<file path="src/rtl/nor_stream_reducer.sv">
// Reduces a framed valid/ready operand stream to one bitwise NOR (or OR) per frame,
// with a saturating beat count and an overflow flag on a registered result port.
module nor_stream_reducer #(
    parameter int WIDTH   = 8,
    parameter int MAX_OPS = 16,
    parameter int INVERT  = 1,
    localparam int CW     = $clog2(MAX_OPS + 1)
) (
    input  logic             clk,
    input  logic             rst_n,
    input  logic             s_valid,
    output logic             s_ready,
    input  logic [WIDTH-1:0] s_data,
    input  logic             s_last,
    output logic             m_valid,
    input  logic             m_ready,
    output logic [WIDTH-1:0] m_data,
    output logic [CW-1:0]    m_count,
    output logic             m_overflow
);

    typedef enum logic [1:0] {
        IDLE  = 2'd0,
        ACCUM = 2'd1,
        HOLD  = 2'd2
    } state_t;

    state_t             state, state_nxt;
    logic [WIDTH-1:0]   acc, acc_nxt;
    logic [CW-1:0]      cnt, cnt_nxt;
    logic               ovf, ovf_nxt;
    logic               beat;
    logic               frame_end;

    function automatic logic [WIDTH-1:0] result_sel(input logic [WIDTH-1:0] a);
        return (INVERT != 0) ? ~a : a;
    endfunction

    // Ready comes from registered state only, so it never loops through s_valid or m_ready.
    assign s_ready = rst_n && (state != HOLD);
    assign beat    = s_valid && s_ready;

    always_comb begin
        state_nxt = state;
        acc_nxt   = acc;
        cnt_nxt   = cnt;
        ovf_nxt   = ovf;
        frame_end = 1'b0;
        case (state)
            IDLE: begin
                if (beat) begin
                    acc_nxt   = s_data;
                    cnt_nxt   = CW'(1);
                    ovf_nxt   = 1'b0;
                    frame_end = s_last;
                    state_nxt = s_last ? HOLD : ACCUM;
                end
            end
            ACCUM: begin
                if (beat) begin
                    acc_nxt = acc | s_data;
                    // Past saturation the data still folds in; only the count stops.
                    if (cnt == CW'(MAX_OPS)) begin
                        ovf_nxt = 1'b1;
                    end else begin
                        cnt_nxt = cnt + CW'(1);
                    end
                    if (s_last) begin
                        frame_end = 1'b1;
                        state_nxt = HOLD;
                    end
                end
            end
            HOLD: begin
                if (m_ready) begin
                    state_nxt = IDLE;
                end
            end
            default: state_nxt = IDLE;
        endcase
    end

    always_ff @(posedge clk) begin
        if (!rst_n) begin
            state      <= IDLE;
            acc        <= '0;
            cnt        <= '0;
            ovf        <= 1'b0;
            m_valid    <= 1'b0;
            m_data     <= '0;
            m_count    <= '0;
            m_overflow <= 1'b0;
        end else begin
            state <= state_nxt;
            acc   <= acc_nxt;
            cnt   <= cnt_nxt;
            ovf   <= ovf_nxt;
            // Result registers are only rewritten at a frame end and hold otherwise.
            if (frame_end) begin
                m_valid    <= 1'b1;
                m_data     <= result_sel(acc_nxt);
                m_count    <= cnt_nxt;
                m_overflow <= ovf_nxt;
            end else if (m_valid && m_ready) begin
                m_valid <= 1'b0;
            end
        end
    end

endmodule
</file>
<file path="config.mk">
export PLATFORM = ihp-sg13g2
export DESIGN_NAME = nor_stream_reducer
export DESIGN_NICKNAME = d
export VERILOG_FILES = /design/src/rtl/nor_stream_reducer.sv
export SDC_FILE = /design/constraint.sdc
export NUM_CORES = 1
export LEC_CHECK = 0
export ABC_CLOCK_PERIOD_IN_PS = 2050
export BUFFER_PORTS_ARGS = -buffer_cell sg13g2_buf_2
export CORE_MARGIN = 35
export CORE_UTILIZATION = 30
export CTS_CLUSTER_DIAMETER = 100
export DETAILED_ROUTE_END_ITERATION = 7
export MAX_ROUTING_LAYER = Metal4
export SETUP_SLACK_MARGIN = 0.1
export SLEW_MARGIN = 5
export SYNTH_ARGS = -nofsm -noshare
export SYNTH_HDL_FRONTEND = slang
export SYNTH_SLANG_ARGS = --single-unit
</file>
<file path="constraint.sdc">
create_clock -name clk -period 2.05 [get_ports clk]
set_input_delay 0.3075 -clock clk [delete_from_list [all_inputs] [get_ports clk]]
set_output_delay 0.3075 -clock clk [all_outputs]
set_load 0.1 [all_outputs]
</file>
## Word level (Yosys, flattened, before mapping)

Index checks and enable logic that the tools add are counted.

| operators by class | value |
|---|---|
| eq/ne operators | 8 |
| $add $sub $neg | 1 |
| multiplexer cells | 23 |
| reductions and logical operators | 6 |
| bitwise gates (word level) | 2 |

Operators by type and width:

| cell | number |
|---|---|
| two-way mux 8 bit | 2 |
| one-hot mux 8 bit (2 select lines) | 1 |
| two-way mux 5 bit | 3 |
| two-way mux 2 bit | 5 |
| inequality test 2 bit (second input constant) | 5 |
| one-hot mux 5 bit (2 select lines) | 1 |
| two-way mux 1 bit | 8 |
| NOT 8 bit | 1 |
| OR 8 bit | 1 |
| one-hot mux 2 bit (3 select lines) | 1 |
| adder 5 x 1 -> 5 bit (second input constant) | 1 |
| equality test 5 bit (second input constant) | 1 |
| one-hot mux 1 bit (2 select lines) | 2 |
| AND reduction 4 bit | 1 |
| logical AND 1 bit | 3 |
| equality test 2 x 1 -> 1 bit (second input constant) | 1 |
| equality test 2 bit (second input constant) | 1 |
| zero test 2 bit | 1 |
| nonzero test 2 bit | 1 |

| word-level totals | value |
|---|---|
| word-level logic and storage cells | 48 |
| input bits | 13 |
| flip-flop bits (word level) | 31 |

## Longest topological paths before layout

| logic depth | value |
|---|---|
| word-level depth | 6 |
| mapped depth | 5 |
| depth with buffers taken out | 4 |

## Least setup slack after synthesis

No wires, ideal clock.

| timing path | value |
|---|---|
| path kind | input to output |
| from | in rst_n |
| to | out s_ready |
| setup slack | 1022 ps |
| cell stages on the path | 2 |
| data arrival time | 721 ps |
| cell sequence | buf_8 -> and2_1 |

| on the way | value |
|---|---|
| longest elaborated chain between the ends | 1 |

Ends and longest elaborated chain:

| what | RTL line | text |
|---|---|---|
| start, declared | 10 | `input logic rst_n,` |
| logical AND 1 bit | 40 | `assign s_ready = rst_n && (state != HOLD);` |
| end, declared | 12 | `output logic s_ready,` |

No other way between the ends.

## Final worst setup path

| timing path | value |
|---|---|
| from | reg state[1] |
| to | out s_ready |

| on the way | value |
|---|---|
| longest elaborated chain between the ends | 2 |

Ends and longest elaborated chain:

| what | RTL line | text |
|---|---|---|
| start, declared | 28 | `state_t state, state_nxt;` |
| start signal, assigned | 94 | `state <= state_nxt;` |
| inequality test 2 bit | 40 |  |
| logical AND 1 bit | 40 |  |

No other way between the ends.

==> results by group <==
Worst hold path
  – Worst min path class: input pin to flop
  – Endpoint, Worst Hold: acc[0]
  – Hold path cells: 3
  – Hold_sp: s_data[0]

GRT
  – First-pass GRT wire length: approximately 8400 microns
  – Global route total overflow: 0
  – Tot GR Track Use: around 3.8%
  – Antenna violations before repair: 0
  – Largest net degree at the start of global routing: 9
  – Number of global-route vias before repair: approximately 1300

STA
  – Highest clock rate: between 800 and 900 MHz
  – Fin crit share: a little under three fifths
  – Slew margin rel.: 90.79%
  – Period minus WS final: ~1.2 ns
  – Final hold vios: 0
  – Clock skew: 0.003159 ns
  – Max-fanout violation count: 0
  – Slew @ Worst Pin: ~0.23 ns
  – Fin. max-slew vios: 0
  – RSZ-0062 raised after global routing: no
  – Final setup fails: 0
  – Setup tns final: 0 ns

CTS
  – CTS H-tree lvls: 3
  – Cts bufs inserted: 9
  – Clk Latency, worst-skew pair: 0.22 ns
  – CTS Buffer Depth: 2
  – PostCTS Resize Cnt: 0
  – Post-CTS Setup Inserts: 0
  – Clock-pin slew on the worst setup and hold paths: 0.04 ns
  – Hold_buf cts: 0
  – Clk sink count: 31
  – Clock Tree Root: buf_4
  – CTS tree: done

Finish
  – Area grow syn2layout: 21.07%
  – Core Util, Final: 38.38%
  – Final Non-Filler Cells: 230
  – Fraction of layout cells with a size suffix above 1: 19.57%
  – Final #Nets: 244
  – Design area: approximately 3300 sq um
  – Antenna diodes: 0

Synth
  – Most used flip-flop cell after synthesis: dfrbpq_1
  – Syn avg cell area: between 15 and 20 sq um
  – Most common cell in the netlist: dfrbpq_1
  – Cell Area, Synth: between 2000 and 3000 sq um
  – Post-synthesis cell count: between 150 and 200
  – Synth cell types: 29
  – Sequential area share after synthesis: about 55%
  – Yosys reg bits: 31
  – YS warnings: 1
  – Synth top area cells: dfrbpq_1 55%, a21oi_1 9.9%, nand2_1 6.6%, nand3b_1 5.1%, o21ai_1 4.3%
  – Synth top cells by count: 31 x dfrbpq_1, 30 x a21oi_1, 25 x nand2_1, 13 x o21ai_1, 11 x nand3b_1
  – Yosys top cell area share: roughly 55%
  – Largest area contributor in the synthesized netlist: dfrbpq_1

Floorplan
  – Ports: 29
  – Die W: between 150 and 200 microns
  – Row count: 24
  – Die Ht: approximately 170 microns
  – Tapcells: 0
  – Core Footprint: 8666 sq um
  – Die area: 27450 sq um
  – Initial core utilization: between 30% and 40%

Flow run
  – Max-cap violations: 0

Setup path
  – Required @ worst endpoint: 1.74 ns
  – Worst path slowest cell: dfrbpq_1
  – Critical Path Start Type: flop
  – CP arrival: around 0.86 ns
  – CP cell instances: nand2b_1 -> and2_1 -> buf_2
  – Setup Crit Path Kind: flop to primary output
  – Worst setup EP type: primary output
  – Worst reg-to-reg path cell count: 6
  – Crit-path leading delay family: flip-flops
  – Internal reg-to-reg setup slack: between 0.9 and 1 ns
  – Worst Path Max Fanout: 6
  – Worst R2R Start: state[0]
  – Crit path buf inv count: 1
  – Crit-path max cell delay: between 0.2 and 0.25 ns
  – Reg2reg end: cnt[3]

Drt
  – Routed WL: 5274 microns
  – DR vias: approximately 1200
  – Initial DRC Count: 30
  – Pre-antenna DRT Iters: 4
  – Vias per cell: between 5 and 6
  – DRC: 0
  – Avg WL per Cell: between 20 and 25 microns
  – Antenna-violating nets left: 0

Place
  – Placed inst area: roughly 3200 sq um
  – RePlAce Congestion: approximately 0.6
  – DP Cell Count: between 200 and 250
  – HPWL after detailed placement: 4348 microns
  – PortBufs: 28

Pwr
  – Worst VDD drop: approximately 2.4 mV
  – Cell Pwr Density: ~380 nW/um^2
  – Lkg Pwr: 338.6 nW

Outcome
  – Status: finished, final reports clean
[kinds of logic after synthesis]
| group | Yosys count | synth area share [%] |
|---|---|---|
| other cells | 1 | 0.2642 |
| mux | 1 | 0.6605 |
| compound gates | 43 | 14.20 |
| flops | 31 | 55.28 |
| buf+inv | 12 | 4.756 |
| simple gates | 68 | 23.25 |
| xor+xnor | 3 | 1.585 |
[where the power goes]
part           total [mW]  internal, mW  switching, mW
logic               0.110        0.0309         0.0791
registers           0.847         0.841        0.00591
clock network       0.297         0.161          0.136
total                1.25          1.03          0.221
[cells in the final DEF, fill, tap and decap left out, types with 2 or more instances in the layout]
master,n
or2_1,2
and2_1,2
tiehi,31
or2_2,2
inv_1,5
dfrbpq_1,31
nand3b_1,11
o21ai_1,13
xnor2_1,2
nor2b_1,2
nor2_1,4
buf_4,9
nand2b_1,3
nand3_1,6
buf_2,28
buf_1,10
a21oi_1,30
nor3_1,4
nor2_2,2
nand2_1,25
[worst min-delay path, cell delays in order]
cell     delay (ns)
buf_2          0.06
nand2_1        0.03
a21oi_1        0.05
[how the worst max path moves through the flow]
stage                            to      from  cells after the start  slack, ns
after floorplan             s_ready     rst_n                      2       1.02
after global placement    m_data[5]   s_valid                      6       0.84
after detailed placement  m_data[5]   s_valid                      6       0.81
after CTS                   s_ready  state[1]                      3       0.85
after global routing        s_ready  state[1]                      3       0.79
final                       s_ready  state[1]                      3       0.89
[registers in the layout, summed over array words and instances (netlist names)]
signal / count
m_overflow: 1
m_data: 8
state: 2
cnt: 5
m_count: 5
m_valid: 1
acc: 8
ovf: 1
[layer usage]
metal   global-route usage (%)  vias to the layer above  wire (microns)
Metal2                   7.044                      517            3077
Metal5                       -                        -               0
Metal4                       0                        0              14
Metal3                   4.112                        6            2182
Metal1                       -                      679               -
[per-stage QoR]
step           power, mW  setup slack [ns]  hold slack [ns]
2_1_floorplan     0.9387             1.022           0.2716
3_3_place_gp      0.9669            0.8368           0.2837
3_5_place_dp      0.9669            0.8058           0.2873
4_1_cts            1.265            0.8523           0.2629
5_1_grt            1.300            0.7861           0.2482
6_report           1.255            0.8875           0.2701
[cell type report]
| cell class | instances | area, sq um |
|---|---|---|
| fillers | 580 | 5340 |
| flip-flops and latches | 31 | 1519 |
| multi-input cells | 115 | 1090 |
| repair buffers | 38 | 326.6 |
| tie cells | 31 | 225.0 |
| clock buffers | 9 | 130.6 |
| inverters | 5 | 29.03 |
| clock inverters | 1 | 5.443 |
No activity file was read; power rests on OpenSTA's default activity.
